Note: the PDK is modified. The flow below ran on ASAP7 with modified .lib files, in which the cells' delays, pin capacitances and power were randomly rescaled. The results are therefore not those of the original ASAP7. The other PDK files (.lef, .gds, wire RC) are unchanged.

[src/rtl/serial_adder_ctrl_pkg.sv]
// Shared types and sizing helpers for the digit-serial adder controller.
package serial_add_pkg;

  // Default operand/sum width.
  localparam int DEFAULT_WIDTH = 8;

  // Number of bits the slice consumes per cycle.
  localparam int DIGIT_BITS = 2;

  // Controller states.
  typedef enum logic [1:0] {
    IDLE = 2'd0,
    BUSY = 2'd1,
    DONE = 2'd2
  } state_t;

  // Number of slice passes needed for a given width.
  function automatic int calc_n(input int width);
    return width / DIGIT_BITS;
  endfunction

  // Pass-counter width. Never less than one bit, so WIDTH=2 still has a counter.
  function automatic int calc_cnt_w(input int width);
    int n;
    n = width / DIGIT_BITS;
    if (n <= 1) begin
      return 1;
    end else begin
      return $clog2(n);
    end
  endfunction

endpackage

[src/rtl/serial_adder_ctrl_if.sv]
// Operand/result handshake bundle for the digit-serial adder controller.
interface serial_adder_ctrl_if
  import serial_add_pkg::*;
#(
  parameter int WIDTH = DEFAULT_WIDTH
) ();

  logic             start_valid;
  logic             start_ready;
  logic [WIDTH-1:0] a;
  logic [WIDTH-1:0] b;
  logic             c_in;
  logic             done_valid;
  logic             done_ready;
  logic [WIDTH-1:0] sum;
  logic             c_out;
  logic             busy;

  // Operand source / result consumer side.
  modport master (
    output start_valid, a, b, c_in, done_ready,
    input  start_ready, done_valid, sum, c_out, busy
  );

  // Adder controller side.
  modport slave (
    input  start_valid, a, b, c_in, done_ready,
    output start_ready, done_valid, sum, c_out, busy
  );

endinterface

[src/rtl/serial_adder_ctrl_slice.sv]
// Combinational 2-bit full adder; the only arithmetic in the serial adder.
module adder2_slice (
  input  logic [1:0] a,
  input  logic [1:0] b,
  input  logic       cin,
  output logic [1:0] s,
  output logic       cout
);

  logic [2:0] total_s;

  // Add the two digits and the incoming carry at three-bit precision.
  always_comb begin
    total_s = {1'b0, a} + {1'b0, b} + {2'b00, cin};
  end

  assign s    = total_s[1:0];
  assign cout = total_s[2];

endmodule

[src/rtl/serial_adder_ctrl.sv]
// Digit-serial WIDTH-bit adder: one 2-bit slice reused low digit to high,
// with valid/ready handshakes on the operand and result sides.
module serial_adder_ctrl
  import serial_add_pkg::*;
#(
  parameter int WIDTH = DEFAULT_WIDTH
) (
  input  logic                 clk,
  input  logic                 rst,
  serial_adder_ctrl_if.slave   bus
);

  localparam int N       = calc_n(WIDTH);
  localparam int CNT_W   = calc_cnt_w(WIDTH);
  localparam int SUM_TOP = WIDTH - DIGIT_BITS;

  localparam logic [CNT_W-1:0] CNT_LAST = CNT_W'(N - 1);
  localparam logic [CNT_W-1:0] CNT_ONE  = CNT_W'(1);
  localparam logic [CNT_W-1:0] CNT_ZERO = '0;

  state_t            state_r;
  state_t            state_s;
  logic [WIDTH-1:0]  a_sh_r;
  logic [WIDTH-1:0]  b_sh_r;
  logic [WIDTH-1:0]  sum_sh_r;
  logic              carry_r;
  logic [CNT_W-1:0]  cnt_r;
  logic [WIDTH-1:0]  sum_r;
  logic              c_out_r;

  logic [1:0]        slice_s;
  logic              slice_cout_s;
  logic [WIDTH-1:0]  sum_sh_next_s;
  logic              accept_s;
  logic              last_pass_s;

  adder2_slice u_slice (
    .a    (a_sh_r[1:0]),
    .b    (b_sh_r[1:0]),
    .cin  (carry_r),
    .s    (slice_s),
    .cout (slice_cout_s)
  );

  // Handshake qualifiers and the next partial-sum image (new digit enters at the top).
  always_comb begin
    accept_s      = (state_r == IDLE) && bus.start_valid;
    last_pass_s   = (state_r == BUSY) && (cnt_r == CNT_LAST);
    sum_sh_next_s = (sum_sh_r >> 2'd2) | (WIDTH'(slice_s) << SUM_TOP);
  end

  // Next-state decode: accept in IDLE, N passes in BUSY, hold result until taken.
  always_comb begin
    state_s = state_r;
    case (state_r)
      IDLE: begin
        if (bus.start_valid) begin
          state_s = BUSY;
        end else begin
          state_s = IDLE;
        end
      end
      BUSY: begin
        if (cnt_r == CNT_LAST) begin
          state_s = DONE;
        end else begin
          state_s = BUSY;
        end
      end
      DONE: begin
        if (bus.done_ready) begin
          state_s = IDLE;
        end else begin
          state_s = DONE;
        end
      end
      default: begin
        state_s = IDLE;
      end
    endcase
  end

  // State register; reset aborts any operation in flight.
  always_ff @(posedge clk or posedge rst) begin
    if (rst) begin
      state_r <= IDLE;
    end else begin
      state_r <= state_s;
    end
  end

  // Operand shifters, carry and pass counter.
  always_ff @(posedge clk or posedge rst) begin
    if (rst) begin
      a_sh_r   <= '0;
      b_sh_r   <= '0;
      sum_sh_r <= '0;
      carry_r  <= 1'b0;
      cnt_r    <= CNT_ZERO;
    end else begin
      case (state_r)
        IDLE: begin
          if (accept_s) begin
            a_sh_r  <= bus.a;
            b_sh_r  <= bus.b;
            carry_r <= bus.c_in;
            cnt_r   <= CNT_ZERO;
          end else begin
            cnt_r   <= cnt_r;
          end
        end
        BUSY: begin
          a_sh_r   <= a_sh_r >> 2'd2;
          b_sh_r   <= b_sh_r >> 2'd2;
          sum_sh_r <= sum_sh_next_s;
          carry_r  <= slice_cout_s;
          cnt_r    <= cnt_r + CNT_ONE;
        end
        DONE: begin
          cnt_r <= cnt_r;
        end
        default: begin
          cnt_r <= CNT_ZERO;
        end
      endcase
    end
  end

  // Result registers: updated only on the final pass so they stay stable in DONE and IDLE.
  always_ff @(posedge clk or posedge rst) begin
    if (rst) begin
      sum_r   <= '0;
      c_out_r <= 1'b0;
    end else if (last_pass_s) begin
      sum_r   <= sum_sh_next_s;
      c_out_r <= slice_cout_s;
    end else begin
      sum_r   <= sum_r;
      c_out_r <= c_out_r;
    end
  end

  // Outputs come only from registered state.
  assign bus.start_ready = (state_r == IDLE);
  assign bus.done_valid  = (state_r == DONE);
  assign bus.busy        = (state_r == BUSY);
  assign bus.sum         = sum_r;
  assign bus.c_out       = c_out_r;

endmodule
[src/flat_wrapper.sv]
// flat-port wrapper written by rule: the top's interface ports become plain ports
module serial_adder_ctrl_flat import serial_add_pkg::*;
#(
  parameter int WIDTH = DEFAULT_WIDTH
)
  (clk, rst, bus_start_valid, bus_a, bus_b, bus_c_in, bus_done_ready, bus_start_ready, bus_done_valid, bus_sum, bus_c_out, bus_busy);
  serial_adder_ctrl_if #(.WIDTH(WIDTH)) bus_i ();
  input  logic clk;
  input  logic rst;
  input wire logic [$bits(bus_i.start_valid)-1:0] bus_start_valid;
  input wire logic [$bits(bus_i.a)-1:0] bus_a;
  input wire logic [$bits(bus_i.b)-1:0] bus_b;
  input wire logic [$bits(bus_i.c_in)-1:0] bus_c_in;
  input wire logic [$bits(bus_i.done_ready)-1:0] bus_done_ready;
  output wire logic [$bits(bus_i.start_ready)-1:0] bus_start_ready;
  output wire logic [$bits(bus_i.done_valid)-1:0] bus_done_valid;
  output wire logic [$bits(bus_i.sum)-1:0] bus_sum;
  output wire logic [$bits(bus_i.c_out)-1:0] bus_c_out;
  output wire logic [$bits(bus_i.busy)-1:0] bus_busy;
  assign bus_i.start_valid = bus_start_valid;
  assign bus_i.a = bus_a;
  assign bus_i.b = bus_b;
  assign bus_i.c_in = bus_c_in;
  assign bus_i.done_ready = bus_done_ready;
  assign bus_start_ready = bus_i.start_ready;
  assign bus_done_valid = bus_i.done_valid;
  assign bus_sum = bus_i.sum;
  assign bus_c_out = bus_i.c_out;
  assign bus_busy = bus_i.busy;
  serial_adder_ctrl #(.WIDTH(WIDTH)) u_core (.clk(clk), .rst(rst), .bus(bus_i));
endmodule
[config.mk]
export PLATFORM = asap7
export DESIGN_NAME = serial_adder_ctrl_flat
export DESIGN_NICKNAME = d
export VERILOG_FILES = /design/src/rtl/serial_adder_ctrl_pkg.sv /design/src/rtl/serial_adder_ctrl_if.sv /design/src/rtl/serial_adder_ctrl_slice.sv /design/src/rtl/serial_adder_ctrl.sv /design/src/flat_wrapper.sv
export SDC_FILE = /design/constraint.sdc
export NUM_CORES = 1
export LEC_CHECK = 0
export BC_NLDM_LIB_FILES = /design/modified/asap7sc7p5t_AO_RVT_FF_nldm_211120.lib /design/modified/asap7sc7p5t_INVBUF_RVT_FF_nldm_220122.lib /design/modified/asap7sc7p5t_OA_RVT_FF_nldm_211120.lib /design/modified/asap7sc7p5t_SIMPLE_RVT_FF_nldm_211120.lib /design/modified/asap7sc7p5t_SEQ_RVT_FF_nldm_220123.lib
export BUFFER_PORTS_ARGS = -buffer_cell BUFx4_ASAP7_75t_R
export CAP_MARGIN = 30
export CELL_PAD_IN_SITES_DETAIL_PLACEMENT = 0
export CELL_PAD_IN_SITES_GLOBAL_PLACEMENT = 2
export CORE_MARGIN = 1
export CORE_UTILIZATION = 30
export CORNER = BC
export CTS_BUF_LIST = BUFx8_ASAP7_75t_R
export DETAILED_ROUTE_END_ITERATION = 6
export PLACE_DENSITY = 0.69
export SYNTH_ARGS = -nofsm -noshare
export SYNTH_HDL_FRONTEND = slang
export SYNTH_HIERARCHICAL = 1
export SYNTH_MINIMUM_KEEP_SIZE = 0
export SYNTH_SLANG_ARGS = --single-unit
[constraint.sdc]
# times in ps, capacitances in fF
create_clock -name clk -period 360 [get_ports clk]
set_input_delay 0 -clock clk [delete_from_list [all_inputs] [get_ports clk]]
set_output_delay 0 -clock clk [all_outputs]
set_load 10 [all_outputs]
[asap7_excerpts/config.mk]
# Some lines of asap7/config.mk
# The design's config.mk overrides what is set with ?=.
export DONT_USE_CELLS          = *x1p*_ASAP7* *xp*_ASAP7*
export DONT_USE_CELLS          += SDF* ICG*
export IO_PLACER_H             ?= M4
export IO_PLACER_V             ?= M5
export PLACE_DENSITY ?= 0.60
export MIN_ROUTING_LAYER       ?= M2
export MIN_CLK_ROUTING_LAYER   ?= M4
export MAX_ROUTING_LAYER       ?= M7
[asap7_excerpts/tech.lef]
# Some lines of asap7/lef/asap7_tech_1x_201209.lef
LAYER M1
  TYPE ROUTING ;
  DIRECTION VERTICAL ;
  PITCH 0.036 ;
  WIDTH 0.018 ;
END M1
LAYER M2
  TYPE ROUTING ;
  DIRECTION HORIZONTAL ;
  WIDTH 0.018 ;
  PITCH 0.045 0.036 ;
END M2
LAYER M3
  TYPE ROUTING ;
  DIRECTION VERTICAL ;
  PITCH 0.036 ;
  WIDTH 0.018 ;
END M3
LAYER M4
  TYPE ROUTING ;
  DIRECTION HORIZONTAL ;
  PITCH 0.048 ;
  WIDTH 0.024 ;
END M4
LAYER M5
  TYPE ROUTING ;
  DIRECTION VERTICAL ;
  PITCH 0.048 ;
  WIDTH 0.024 ;
END M5
LAYER M6
  TYPE ROUTING ;
  DIRECTION HORIZONTAL ;
  PITCH 0.064 ;
  WIDTH 0.032 ;
END M6
LAYER M7
  TYPE ROUTING ;
  DIRECTION VERTICAL ;
  PITCH 0.064 ;
  WIDTH 0.032 ;
  TYPE ROUTING ;
  DIRECTION VERTICAL ;
END M7
# Some lines of asap7/lef/asap7sc7p5t_28_R_1x_220121a.lef
SITE asap7sc7p5t
  CLASS CORE ;
  SIZE 0.054 BY 0.270 ;
END asap7sc7p5t
[asap7_excerpts/setRC.tcl]
# Some lines of asap7/setRC.tcl
# kohm/um and fF/um, for estimates until the routed wires are extracted.
set_layer_rc -layer M2 -resistance 4.62311E-02 -capacitance 1.84542E-01
set_layer_rc -layer M3 -resistance 3.63251E-02 -capacitance 1.53955E-01
set_layer_rc -layer M4 -resistance 2.03083E-02 -capacitance 1.89434E-01
set_layer_rc -layer M5 -resistance 1.93005E-02 -capacitance 1.71593E-01
set_layer_rc -layer M6 -resistance 1.18619E-02 -capacitance 1.76146E-01
set_layer_rc -layer M7 -resistance 1.25311E-02 -capacitance 1.47030E-01
set_wire_rc -signal -resistance 3.23151E-02 -capacitance 1.73323E-01
set_wire_rc -clock -resistance 5.13971E-02 -capacitance 1.44549E-01
[asap7_excerpts/modified/cells.lib]
/* Modified .lib (not the original ASAP7 values) */
/* An excerpt, not the whole library; the values are the modified ones that the flow read. It holds,
   for a selection of cell families, the type with the most instances after synthesis of the first
   run. Some cells of the worst setup path after synthesis of the first run are included. Delay
   tables are given for some arcs of that path, cut to the rows and columns near its slews and
   loads. Where several tables fit an arc's edges, the slowest sets its delay; tables that set no
   delay on this path are left out. Further tables are examples, with their first few index points
   only. All files have the units and conditions of the first. Other cells, attributes and tables
   are omitted. */
/* /design/modified/asap7sc7p5t_AO_RVT_FF_nldm_211120.lib (modified) */
library (asap7sc7p5t_AO_RVT_FF_nldm_211120) {
  delay_model : table_lookup;
  capacitive_load_unit (1,ff);
  leakage_power_unit : "1pW";
  time_unit : "1ps";
  voltage_unit : "1V";
  input_threshold_pct_fall : 50;
  input_threshold_pct_rise : 50;
  nom_voltage : 0.77;
  output_threshold_pct_fall : 50;
  output_threshold_pct_rise : 50;
  slew_lower_threshold_pct_fall : 10;
  slew_lower_threshold_pct_rise : 10;
  slew_upper_threshold_pct_fall : 90;
  slew_upper_threshold_pct_rise : 90;
  lu_table_template (delay_template_7x7_x1) {
    variable_1 : input_net_transition;
    variable_2 : total_output_net_capacitance;
  }
  power_lut_template (power_template_7x7_x1) {
    variable_1 : input_transition_time;
    variable_2 : total_output_net_capacitance;
  }
  cell (AOI21x1_ASAP7_75t_R) {
    area : 0.11664;
    leakage_power () {
      value : 65.442;
    }
    pin (Y) {
      direction : output;
      function : "(!A1 * !B) + (!A2 * !B)";
      max_capacitance : 23.04;
      timing () {
        related_pin : "B";
        timing_sense : negative_unate;
        timing_type : combinational;
        when : "(A1 * !A2)";
        cell_rise (delay_template_7x7_x1) {
          index_1 ("5, 10, 20");
          index_2 ("0.36, 0.72, 1.44, 2.88");
          values ( \
            "5.5949, 6.43811, 8.04975, 11.2446", \
            "6.84253, 7.6879, 9.31821, 12.4941", \
            "8.59936, 9.72766, 11.7765, 15.1995" \
          );
        }
      }
      internal_power () {
        related_pin : "B";
        when : "(!A1 * !A2)";
        rise_power (power_template_7x7_x1) {
          index_1 ("5, 10, 20");
          index_2 ("0.36, 0.72, 1.44");
          values ( \
            "0.237104, 0.240595, 0.244223", \
            "0.233114, 0.235051, 0.238467", \
            "0.236213, 0.236905, 0.238149" \
          );
        }
      }
    }
    pin (A1) {
      direction : input;
      capacitance : 1.21499;
      rise_capacitance : 1.19881;
      fall_capacitance : 1.21499;
    }
    pin (A2) {
      direction : input;
      capacitance : 1.06797;
      rise_capacitance : 1.06706;
      fall_capacitance : 1.06797;
    }
    pin (B) {
      direction : input;
      capacitance : 1.21679;
      rise_capacitance : 1.21679;
      fall_capacitance : 1.21435;
    }
  }
}
/* /design/modified/asap7sc7p5t_INVBUF_RVT_FF_nldm_220122.lib (modified) */
library (asap7sc7p5t_INVBUF_RVT_FF_nldm_211120) {
  lu_table_template (delay_template_7x7_x1) {
    variable_1 : input_net_transition;
    variable_2 : total_output_net_capacitance;
  }
  power_lut_template (power_template_7x7_x1) {
    variable_1 : input_transition_time;
    variable_2 : total_output_net_capacitance;
  }
  cell (BUFx2_ASAP7_75t_R) {
    area : 0.0729;
    leakage_power () {
      value : 93.9369;
    }
    pin (Y) {
      direction : output;
      function : "A";
      max_capacitance : 92.16;
      timing () {
        related_pin : "A";
        timing_sense : positive_unate;
        timing_type : combinational;
        cell_rise (delay_template_7x7_x1) {
          index_1 ("5, 10, 20");
          index_2 ("1.44, 2.88, 5.76");
          values ( \
            "10.5231, 12.4196, 15.7825", \
            "11.7875, 13.6792, 17.0441", \
            "14.0283, 15.9082, 19.2646" \
          );
        }
      }
    }
    pin (A) {
      direction : input;
      capacitance : 0.588583;
      rise_capacitance : 0.588583;
      fall_capacitance : 0.58824;
    }
  }
  cell (INVx1_ASAP7_75t_R) {
    area : 0.04374;
    leakage_power () {
      value : 28.0499;
    }
    pin (Y) {
      direction : output;
      function : "!A";
      max_capacitance : 46.08;
      timing () {
        related_pin : "A";
        timing_sense : negative_unate;
        timing_type : combinational;
        cell_fall (delay_template_7x7_x1) {
          index_1 ("5, 10, 20");
          index_2 ("1.44, 2.88");
          values ( \
            "4.14621, 6.32408", \
            "5.15886, 7.39031", \
            "6.60413, 9.33329" \
          );
        }
      }
      internal_power () {
        related_pin : "A";
        rise_power (power_template_7x7_x1) {
          index_1 ("5, 10");
          index_2 ("0.72, 1.44, 2.88");
          values ( \
            "0.210754, 0.217057, 0.222229", \
            "0.20292, 0.206713, 0.210553" \
          );
        }
      }
    }
    pin (A) {
      direction : input;
      capacitance : 0.957202;
      rise_capacitance : 0.957149;
      fall_capacitance : 0.957202;
    }
  }
  cell (INVx2_ASAP7_75t_R) {
    area : 0.05832;
    pin (Y) {
      direction : output;
      function : "!A";
      max_capacitance : 92.16;
      timing () {
        related_pin : "A";
        timing_sense : negative_unate;
        timing_type : combinational;
        cell_rise (delay_template_7x7_x1) {
          index_1 ("5, 10, 20");
          index_2 ("1.44, 2.88");
          values ( \
            "3.17925, 4.44283", \
            "4.08034, 5.54403", \
            "5.36832, 7.32089" \
          );
        }
        cell_fall (delay_template_7x7_x1) {
          index_1 ("20, 40, 80");
          index_2 ("1.44, 2.88");
          values ( \
            "4.5681, 6.39967", \
            "5.73282, 8.20807", \
            "7.08318, 10.367" \
          );
        }
      }
    }
    pin (A) {
      direction : input;
      capacitance : 1.84863;
      rise_capacitance : 1.84729;
      fall_capacitance : 1.84863;
    }
  }
}
/* /design/modified/asap7sc7p5t_OA_RVT_FF_nldm_211120.lib (modified) */
library (asap7sc7p5t_OA_RVT_FF_nldm_211120) {
  lu_table_template (delay_template_7x7_x1) {
    variable_1 : input_net_transition;
    variable_2 : total_output_net_capacitance;
  }
  cell (OA21x2_ASAP7_75t_R) {
    area : 0.10206;
    leakage_power () {
      value : 123.129;
    }
    pin (Y) {
      direction : output;
      function : "(A1 * B) + (A2 * B)";
      max_capacitance : 92.16;
      timing () {
        related_pin : "A1";
        timing_sense : positive_unate;
        timing_type : combinational;
        cell_rise (delay_template_7x7_x1) {
          index_1 ("5, 10");
          index_2 ("1.44, 2.88, 5.76");
          values ( \
            "8.36345, 9.71665, 12.0346", \
            "9.14494, 10.4985, 12.8146" \
          );
        }
      }
    }
    pin (A1) {
      direction : input;
      capacitance : 0.704927;
      rise_capacitance : 0.695537;
      fall_capacitance : 0.704927;
    }
    pin (A2) {
      direction : input;
      capacitance : 0.739279;
      rise_capacitance : 0.739279;
      fall_capacitance : 0.7392;
    }
    pin (B) {
      direction : input;
      capacitance : 0.725406;
      rise_capacitance : 0.725406;
      fall_capacitance : 0.717347;
    }
  }
}
/* /design/modified/asap7sc7p5t_SIMPLE_RVT_FF_nldm_211120.lib (modified) */
library (asap7sc7p5t_SIMPLE_RVT_FF_nldm_250407) {
  lu_table_template (delay_template_7x7) {
    variable_1 : input_net_transition;
    variable_2 : total_output_net_capacitance;
  }
  cell (AND3x1_ASAP7_75t_R) {
    area : 0.08748;
    cell_leakage_power : 65.1271;
    leakage_power () {
      value : 65.1271;
    }
    pin (Y) {
      direction : output;
      function : "(A * B * C)";
      max_capacitance : 46.08;
    }
    pin (A) {
      direction : input;
      capacitance : 0.849319;
      rise_capacitance : 0.848149;
      fall_capacitance : 0.849319;
    }
    pin (B) {
      direction : input;
      capacitance : 0.796181;
      rise_capacitance : 0.796181;
      fall_capacitance : 0.781659;
    }
    pin (C) {
      direction : input;
      capacitance : 0.839042;
      rise_capacitance : 0.839042;
      fall_capacitance : 0.823521;
    }
  }
  cell (AND4x1_ASAP7_75t_R) {
    area : 0.10206;
    pin (Y) {
      direction : output;
      function : "(A * B * C * D)";
      max_capacitance : 46.08;
      timing () {
        related_pin : "C";
        timing_sense : positive_unate;
        timing_type : combinational;
        cell_fall (delay_template_7x7) {
          index_1 ("5, 10, 20");
          index_2 ("0.72, 1.44");
          values ( \
            "9.46829, 11.0695", \
            "10.8471, 12.4533", \
            "13.2259, 14.8535" \
          );
        }
      }
    }
    pin (A) {
      direction : input;
      capacitance : 0.854867;
      rise_capacitance : 0.853304;
      fall_capacitance : 0.854867;
    }
    pin (B) {
      direction : input;
      capacitance : 0.798017;
      rise_capacitance : 0.798017;
      fall_capacitance : 0.784311;
    }
    pin (C) {
      direction : input;
      capacitance : 0.795744;
      rise_capacitance : 0.795744;
      fall_capacitance : 0.780822;
    }
    pin (D) {
      direction : input;
      capacitance : 0.819073;
      rise_capacitance : 0.819073;
      fall_capacitance : 0.803202;
    }
  }
  cell (FAx1_ASAP7_75t_R) {
    area : 0.20412;
    cell_leakage_power : 78.5322;
    leakage_power () {
      value : 78.5322;
    }
    pin (CON) {
      direction : output;
      function : "(!A * !B) + (!A * !CI) + (!B * !CI)";
      max_capacitance : 46.08;
    }
    pin (SN) {
      direction : output;
      function : "(A * B * !CI) + (A * !B * CI) + (!A * B * CI) + (!A * !B * !CI)";
      max_capacitance : 46.08;
      timing () {
        related_pin : "CI";
        timing_sense : positive_unate;
        timing_type : combinational;
        when : "(!A * B)";
        cell_fall (delay_template_7x7) {
          index_1 ("5, 10");
          index_2 ("0.72, 1.44, 2.88, 5.76");
          values ( \
            "14.7007, 19.8155, 29.9051, 49.8933", \
            "15.4773, 20.621, 30.7455, 50.7856" \
          );
        }
      }
    }
    pin (A) {
      direction : input;
      capacitance : 2.24761;
      rise_capacitance : 2.24761;
      fall_capacitance : 2.24554;
    }
    pin (B) {
      direction : input;
      capacitance : 2.46618;
      rise_capacitance : 2.46258;
      fall_capacitance : 2.46618;
    }
    pin (CI) {
      direction : input;
      capacitance : 1.81642;
      rise_capacitance : 1.81394;
      fall_capacitance : 1.81642;
    }
  }
  cell (NAND2x1_ASAP7_75t_R) {
    area : 0.08748;
    cell_leakage_power : 54.0369;
    leakage_power () {
      value : 54.0369;
    }
    pin (Y) {
      direction : output;
      function : "(!A) + (!B)";
      max_capacitance : 46.08;
      timing () {
        related_pin : "A";
        timing_sense : negative_unate;
        timing_type : combinational;
        cell_rise (delay_template_7x7) {
          index_1 ("5, 10, 20");
          index_2 ("0.72, 1.44, 2.88");
          values ( \
            "6.66925, 8.39119, 11.7384", \
            "8.07882, 9.81105, 13.181", \
            "10.5731, 12.6342, 16.137" \
          );
        }
      }
    }
    pin (A) {
      direction : input;
      capacitance : 1.38109;
      rise_capacitance : 1.38109;
      fall_capacitance : 1.338;
    }
    pin (B) {
      direction : input;
      capacitance : 1.3831;
      rise_capacitance : 1.38104;
      fall_capacitance : 1.3831;
    }
  }
  cell (NOR2x1_ASAP7_75t_R) {
    area : 0.08748;
    cell_leakage_power : 36.2396;
    leakage_power () {
      value : 36.2396;
    }
    pin (Y) {
      direction : output;
      function : "(!A * !B)";
      max_capacitance : 46.08;
      timing () {
        related_pin : "A";
        timing_sense : negative_unate;
        timing_type : combinational;
        cell_rise (delay_template_7x7) {
          index_1 ("5, 10");
          index_2 ("0.72, 1.44, 2.88");
          values ( \
            "3.63815, 4.65107, 6.63221", \
            "4.29164, 5.33689, 7.32794" \
          );
        }
      }
    }
    pin (A) {
      direction : input;
      capacitance : 1.30733;
      rise_capacitance : 1.2633;
      fall_capacitance : 1.30733;
    }
    pin (B) {
      direction : input;
      capacitance : 1.32503;
      rise_capacitance : 1.32503;
      fall_capacitance : 1.32268;
    }
  }
  cell (OR4x1_ASAP7_75t_R) {
    area : 0.10206;
    cell_leakage_power : 39.6083;
    leakage_power () {
      value : 39.6083;
    }
    pin (Y) {
      direction : output;
      function : "(A) + (B) + (C) + (D)";
      max_capacitance : 46.08;
      timing () {
        related_pin : "A";
        timing_sense : positive_unate;
        timing_type : combinational;
        cell_rise (delay_template_7x7) {
          index_1 ("5, 10");
          index_2 ("0.72, 1.44");
          values ( \
            "5.84008, 7.0459", \
            "6.67452, 7.88179" \
          );
        }
      }
    }
    pin (A) {
      direction : input;
      capacitance : 0.814593;
      rise_capacitance : 0.814593;
      fall_capacitance : 0.812671;
    }
    pin (B) {
      direction : input;
      capacitance : 0.76092;
      rise_capacitance : 0.746659;
      fall_capacitance : 0.76092;
    }
    pin (C) {
      direction : input;
      capacitance : 0.759294;
      rise_capacitance : 0.743586;
      fall_capacitance : 0.759294;
    }
    pin (D) {
      direction : input;
      capacitance : 0.781749;
      rise_capacitance : 0.764671;
      fall_capacitance : 0.781749;
    }
  }
  cell (TIEHIx1_ASAP7_75t_R) {
    area : 0.04374;
    cell_leakage_power : 0.570798;
    leakage_power () {
      value : 0.570798;
    }
    pin (H) {
      direction : output;
      function : "1";
    }
  }
}
/* /design/modified/asap7sc7p5t_SEQ_RVT_FF_nldm_220123.lib (modified) */
library (asap7sc7p5t_SEQ_RVT_FF_nldm_220123) {
  lu_table_template (delay_template_7x7) {
    variable_1 : input_net_transition;
    variable_2 : total_output_net_capacitance;
  }
  power_lut_template (passive_power_template_7x1) {
    variable_1 : input_transition_time;
  }
  cell (DFFASRHQNx1_ASAP7_75t_R) {
    area : 0.37908;
    leakage_power () {
      value : 118.216;
    }
    pin (QN) {
      direction : output;
      function : "IQN";
      max_capacitance : 46.08;
      timing () {
        related_pin : "CLK";
        timing_sense : non_unate;
        timing_type : rising_edge;
        cell_rise (delay_template_7x7) {
          index_1 ("5, 10");
          index_2 ("1.44, 2.88");
          values ( \
            "34.8092, 39.8226", \
            "36.1209, 41.1367" \
          );
        }
      }
    }
    pin (CLK) {
      direction : input;
      capacitance : 0.598751;
      rise_capacitance : 0.598751;
      fall_capacitance : 0.59852;
      internal_power () {
        when : "(!D * !RESETN * !SETN * !QN)";
        rise_power (passive_power_template_7x1) {
          index_1 ("5, 10");
          values ( \
            "0.35457, 0.34944" \
          );
        }
      }
    }
    pin (D) {
      direction : input;
      capacitance : 0.741881;
      rise_capacitance : 0.741881;
      fall_capacitance : 0.738408;
    }
    pin (RESETN) {
      direction : input;
      capacitance : 0.955462;
      rise_capacitance : 0.955462;
      fall_capacitance : 0.952361;
    }
    pin (SETN) {
      direction : input;
      capacitance : 1.38571;
      rise_capacitance : 1.38291;
      fall_capacitance : 1.38571;
    }
    ff (IQN,IQNN) {
      clear : "!SETN";
      clocked_on : "CLK";
      next_state : "!D";
      preset : "!RESETN";
    }
  }
}
The following results are with the modified .lib, not the original.
---- The excerpt's cells in the synthesized netlist of the first run ----
instances and area
  cell type                      count  area (µm²)
  INVx1                          41     1.793
  DFFASRHQNx1                    36     13.647
  AOI21x1                        16     1.866
  AND3x1                         15     1.312
  AND4x1                         11     1.123
  BUFx2                          8      0.583
  OA21x2                         6      0.612
  INVx2                          4      0.233
  FAx1                           2      0.408
  OR4x1                          1      0.102
  NAND2x1                        1      0.087
  NOR2x1                         1      0.087
  TIEHIx1                        1      0.044
  types not in the excerpt (10)  45     5.949
  total                          188    27.848

---- Worst setup path after synthesis of the first run, arc by arc ----
Ideal clock, no wire load.
start of the path
  path type ............................... register to register
  launch clock arrival .................... 0.0 ps
arcs
  cell type    pins       transitions   input transition (ps)  fanout  load capacitance (fF)  cell delay (ps)  output arrival (ps)
  DFFASRHQNx1  CLK to QN  rise to rise  0.0                    3       2.19                   36.1             36.1
  INVx1        A to Y     rise to fall  19.9                   1       2.47                   8.5              44.6
  FAx1         B to CON   fall to rise  10.7                   1       1.85                   12.6             57.2
  INVx2        A to Y     rise to fall  20.4                   1       1.82                   5.1              62.3
  FAx1         CI to SN   fall to fall  6.0                    1       1.85                   22.8             85.2
  INVx2        A to Y     fall to rise  18.9                   1       0.96                   4.6              89.8
  INVx1        A to Y     rise to fall  5.3                    2       2.00                   5.0              94.8
  AND4x1       C to Y     fall to fall  7.3                    1       1.21                   11.2             106.0
  AOI21x1      B to Y     fall to rise  7.4                    1       0.74                   7.1              113.1
at the end point
  data arrival time ....................... 113.1 ps
  required time ........................... 347.1 ps
  slack ................................... 234.0 ps

The following results are with the modified .lib, not the original.
==> results of run 1 <==
[stage by stage]
stage	setup slack [ps]	cells
after floorplan	234.0	223
after global placement	181.8	312
after detailed placement	180.0	313
after CTS	163.6	344
after global routing	157.8	344
final	164.5	344
[logic make-up (layout without fill, tap and decap cells)]
family                   count (synthesis)  after routing
AND/OR/NAND/NOR                         34             34
adder cells (fa/ha/maj)                  2              2
other                                    1             36
AO/OA/AOI/OAI                           56             56
buffers and inverters                   59            110
flip-flops                              36             36
[placed cells by master, fill, tap and decap left out]
master / count
AND2x2: 3
AND2x4: 1
AND3x1: 15
AND4x1: 11
AO21x1: 2
AO22x1: 6
AO32x1: 13
AOI211x1: 11
AOI21x1: 16
AOI221x1: 2
BUFx16f: 1
BUFx2: 23
BUFx3: 1
BUFx4: 32
BUFx8: 5
DFFASRHQNx1: 36
FAx1: 2
INVx1: 41
INVx2: 5
INVx3: 2
NAND2x1: 1
NOR2x1: 1
OA21x2: 6
OR3x1: 1
OR4x1: 1
TIEHIx1: 36
[power groups by stage]
stage,Clock [W],Sequential [W],Combinational (W)
3_5_place_dp,0,0.000348,0.000435
4_1_cts,0.000119,0.000344,0.000442
3_3_place_gp,0,0.000348,0.000433
5_1_grt,0.000123,0.000349,0.000462
6_report,0.000117,0.000344,0.000438
2_1_floorplan,0,0.000331,0.000396
[final cells by class]
type,instances,area (µm²)
Tap cell,70,2.041
Inverter,45,2.027
Sequential cell,36,13.65
Clock buffer,5,0.8748
Fill cell,477,53.70
Clock inverter,3,0.2041
Timing Repair Buffer,57,5.351
Tie cell,36,1.575
Multi-Input combinational cell,92,10.91
[per-layer routing]
metal	vias up	GRT usage (%)	part of all wire, %
M4	21	1.803	4.7
M2	1156	12.50	44
M3	62	10.21	48
M5	0	1.684	3.8
M7	-	0	0
M1	776	-	-
M6	0	0	0
[final timing paths]
check	startpoint	to	slack (ps)	cells after the start
setup reg to reg	u_core/state_r[1]	u_core/a_sh_r[6]	175	3
hold reg to reg	u_core/bus.sum[1]	u_core/bus.sum[1]	35	1
min in group clk	bus_done_ready	u_core/state_r[1]	4	5
hold / removal	rst	u_core/carry_r	4	4
max in group asynchronous	rst	u_core/a_sh_r[2]	316	5
setup / recovery	u_core/state_r[1]	bus_done_valid	165	3
[flip-flops by register name, indices dropped and copies added, names as in the netlist]
| name | cells |
|---|---|
| u_core/a_sh_r | 8 |
| u_core/b_sh_r | 8 |
| u_core/bus.c_out | 1 |
| u_core/bus.sum | 8 |
| u_core/carry_r | 1 |
| u_core/cnt_r | 2 |
| u_core/state_r | 2 |
| u_core/sum_sh_r | 6 |
[tightest hold or removal path, delay by kind of cell]
kind	cells	cell delay [ps]
buffers and inverters	4	52
[repair_timing]
| item | in CTS | in global routing |
|---|---|---|
| hold endpoints to repair | 26 | 0 |
| setup buffers | 0 | 0 |
| hold buffers | 23 | 0 |
==> impl_metrics.ini, run 1 <==
[cts]
cts_resized = 0
cts_buffers = 5
cts-root-buf = BUFx8
cts_tree = built
cts_sinks = 36
cts_buffer_depth = 2
clk_pin_slew_ps = 11
insertion_delay_ps = 30
h-tree-depth = 2

[sta]
max_freq_mhz = 5116
fin_hold_ws_ps = 3.946
max_slew_margin_pct = 70.74
min_period_ps = 195.5
fin_crit_sh_pct = 54.30
tightestPinTransition_ps = 93.63
tns_ps = 0
skew_ps = 1.706
rsz0062_at_grt = false
setup_violations = 0
report.final.slew_viol_count = 0
hold_violations = 0

[place]
place_area_um2 = 33.87
place.gp.congestion = 0.5176
dpl.hpwl_um = 369.9
io_buffers = 32

[global_routing]
grt_pass1_vias = 2007
grt_max_degree = 39
grt_use_total_pct = 5.339
gr-total-overflow = 0
grt_pass1_wl_um = 944

[synthesis]
synthXorXnorAreaFrac_pct = 0
seq_area_frac_synth_pct = 49.01
synth_compound_area_share_pct = 26.18
dominantRegCellSynth = DFFASRHQNx1
synthArstFlopShare_pct = 100.0
synth_top_area_cell = DFFASRHQNx1
yosys.area_share.simple_pct = 11.52
syn_area_um2 = 27.85
synth.most_common_cell = INVx1
synthTopCellsByArea = DFFASRHQNx1 49%, AOI211x1 6.9%, AOI21x1 6.7%, INVx1 6.4%, AO32x1 5.4%
yosys_warnings = 34
synth_adder_area_share_pct = 1.466
synthTopCellsByCount = 41 x INVx1, 36 x DFFASRHQNx1, 16 x AOI21x1, 15 x AND3x1, 13 x AO32x1
synth.distinct_cells = 23
synth_comb_area_leader = compound AO/OA/AOI/OAI gates
syn_avg_cell_area_um2 = 0.1481
synth_seq_cells = 36
netlist_instances = 188
yosysTopAreaCellShare_pct = 49.01

[pwr]
leakage_nw = 14.44
p_sw_w = 0.0004343
cellPowerDensity_nw_per_um2 = 24520
switching_share_pct = 48.36
clkPwrFrac_pct = 13.0
p_comb_share_pct = 48.7
p_int_w = 0.0004638
seqPwrFrac_pct = 38.3
power_w = 0.0008981
ir_drop_mv = 5.966

[finish]
fin_nets = 296
area_growth_pct = 31.52
drive_gt1_share_pct = 28.83
final_area_um2 = 36.63
n_antenna_cell = 0
utilization_pct = 40.55

[setup_path]
critPathTopFamily = flip-flops
cp-end-kind = output pin
path_buf_inv = 2
cp_slowest_cell = DFFASRHQNx1
crit_chain = INVx1 -> AND2x2 -> BUFx4
worst_ep_required_time_ps = 360
start_kind = register
arrival_ps = 195
worstPathMaxFanout = 23
path_class = reg2out
critPathMaxStageDelay_ps = 73

[route]
route.m3.wl_um = 266
wl_m2_um = 244
drtIter0Drc = 52
postRouteAntennaNets = 0
viasPerCell = 5.858
route.detailed.drc = 0
wl_per_cell_um = 1.625
dr_wl_m4_um = 26
vias = 2015
firstDrtPassIters = 2
drt-total-wl_um = 559

[job]
drv_cap = 0

[floorplan]
die_w_um = 11.63
initial_utilization_pct = 30.83
ios = 33
dieArea_um2 = 135.4
placementRows = 35
core-area_um2 = 90.32
die_height_um = 11.63

[status]
status = finished clean

[hold_path]
hp-class = in2async
No activity file was read; power rests on OpenSTA's default activity.
==> run 2: changes to the inputs <==
PLACE_DENSITY = 0.72   (was 0.69)
clock period = 170 ps   (was 360 ps; I/O delays follow)
The following results are with the modified .lib, not the original.
==> run 2 against run 1 <==
Against the previous run:
- sequential cell count unchanged
- cell count rose by 1.2%
- non-clock buffer count up 4
- critical path type unchanged
- critical endpoint unchanged
==> impl_metrics.ini, run 2 (synthesis gave the netlist of run 1 again) <==
[place]
place.gp.congestion = 0.5163
dpl.hpwl_um = 377.9
dp.cells = 318
io_buffers = 32
place_area_um2 = 34.13

[route]
firstDrtPassIters = 2
route.m3.wl_um = 252
vias = 2047
viasPerCell = 5.882
wl_per_cell_um = 1.557
route.detailed.drc = 0
drtIter0Drc = 71
dr_wl_m4_um = 44
drt-total-wl_um = 542
wl_m2_um = 228
postRouteAntennaNets = 0

[finish]
seqCellArea_um2 = 13.65
multi_input_area_um2 = 10.91
final_common_cell = INVx1
n_antenna_cell = 0
drive_gt1_share_pct = 29.50
layout_common_cells = 42 x INVx1, 36 x DFFASRHQNx1, 36 x TIEHIx1
fin_nets = 300
n_fill_cell = 488
fin_cells = 348
area_growth_pct = 32.04
final_area_um2 = 36.77

[global_routing]
grt_max_degree = 26
use_m3_pct = 9.803
grt_pass1_vias = 1942
grt_use_total_pct = 5.167
grt.busiest_layer = M2
grt_util_m2_pct = 12.23
grt_pass1_wl_um = 903
globalRoutem4Util_pct = 1.714
gr-total-overflow = 0

[sta]
rsz0062_at_grt = false
tightestPinTransition_ps = 95.79
max_freq_mhz = 6725
max_slew_margin_pct = 70.06
min_period_ps = 148.7
report.final.slew_viol_count = 0
fin_crit_sh_pct = 87.47
hold_violations = 0
skew_ps = 1.463
tns_ps = 0
setup_violations = 0

[cts]
h-tree-depth = 2
cts_tree = built
cts-root-buf = BUFx8
cts_buffers = 5
clk_pin_slew_ps = 10
cts_sinks = 36
cts_setup_buffers = 0
insertion_delay_ps = 30
cts_buffer_depth = 2

[floorplan]
ios = 33
die_height_um = 11.63
initial_utilization_pct = 30.83
core-area_um2 = 90.32
placementRows = 35
dieArea_um2 = 135.4
die_w_um = 11.63

[setup_path]
worstPathMaxFanout = 13
cp-end-kind = output pin
worst_ep_required_time_ps = 170
start_kind = register
timing.rr.end = u_core/a_sh_r[2]
regToRegStartpoint = u_core/state_r[1]
r2r_cells = 4
arrival_ps = 149
path_class = reg2out
rrSetupSlack_ps = 27

[pwr]
cellPowerDensity_nw_per_um2 = 51800
leakage_nw = 14.63
ir_drop_mv = 13.39
power_w = 0.001905

[hold_path]
hp-class = in2async

[job]
drv_cap = 0

[status]
status = finished clean
-- run 2: routing by layer --
layer  vias up  share of wire [%]
M6           0                  0
M7           -                  0
M4          21                8.1
M5           0                3.1
M2        1137                 42
M3         105                 46
M1         784                  -
-- run 2: critical path, stage by stage, from the launching register on --
cell	delay (ps)
DFFASRHQNx1	51
INVx1	27
AND2x2	19
BUFx4	20
-- run 2: how the worst max path moves through the flow --
stage | start | endpoint | slack, ps | depth (start not counted)
after floorplan | u_core/b_sh_r[0] | u_core/bus.sum[7] | 44 | 8
after global placement | u_core/state_r[1] | u_core/carry_r | 32 | 4
after detailed placement | u_core/state_r[1] | u_core/b_sh_r[0] | 30 | 4
after CTS | u_core/state_r[1] | bus_done_valid | 21 | 3
after global routing | u_core/state_r[1] | bus_done_valid | 16 | 3
final | u_core/state_r[1] | bus_done_valid | 21 | 3
-- run 2: stage by stage --
step / hold slack (ps) / worst slack (ps) / util (%)
floorplan: 3.978 / 44.00 / -
global placement: 17.48 / 32.41 / 37.79
detailed placement: 17.92 / 30.11 / 37.79
CTS: 3.942 / 20.52 / 40.71
global route: 3.882 / 16.36 / 40.71
finish: 1.549 / 21.30 / 40.71
-- run 2: cell type report --
class                           count  share of cell area (%)
Clock buffer                        5                   2.379
Tap cell                           70                   5.551
Timing Repair Buffer               61                   15.07
Inverter                           45                   5.511
Clock inverter                      3                  0.4362
Multi-Input combinational cell     92                   29.66
Tie cell                           36                   4.282
Sequential cell                    36                   37.11
-- run 2: what timing repair did --
item	in CTS	in global routing
hold buffers	22	0
endpoints found under the hold margin	36	0
resized for setup	0	0
-- run 2: report_power, final --
group / switching [W] / internal (W)
Combinational: 0.000637 / 0.000316
Clock: 0.000130 / 0.000104
Sequential: 0.000144 / 0.000573
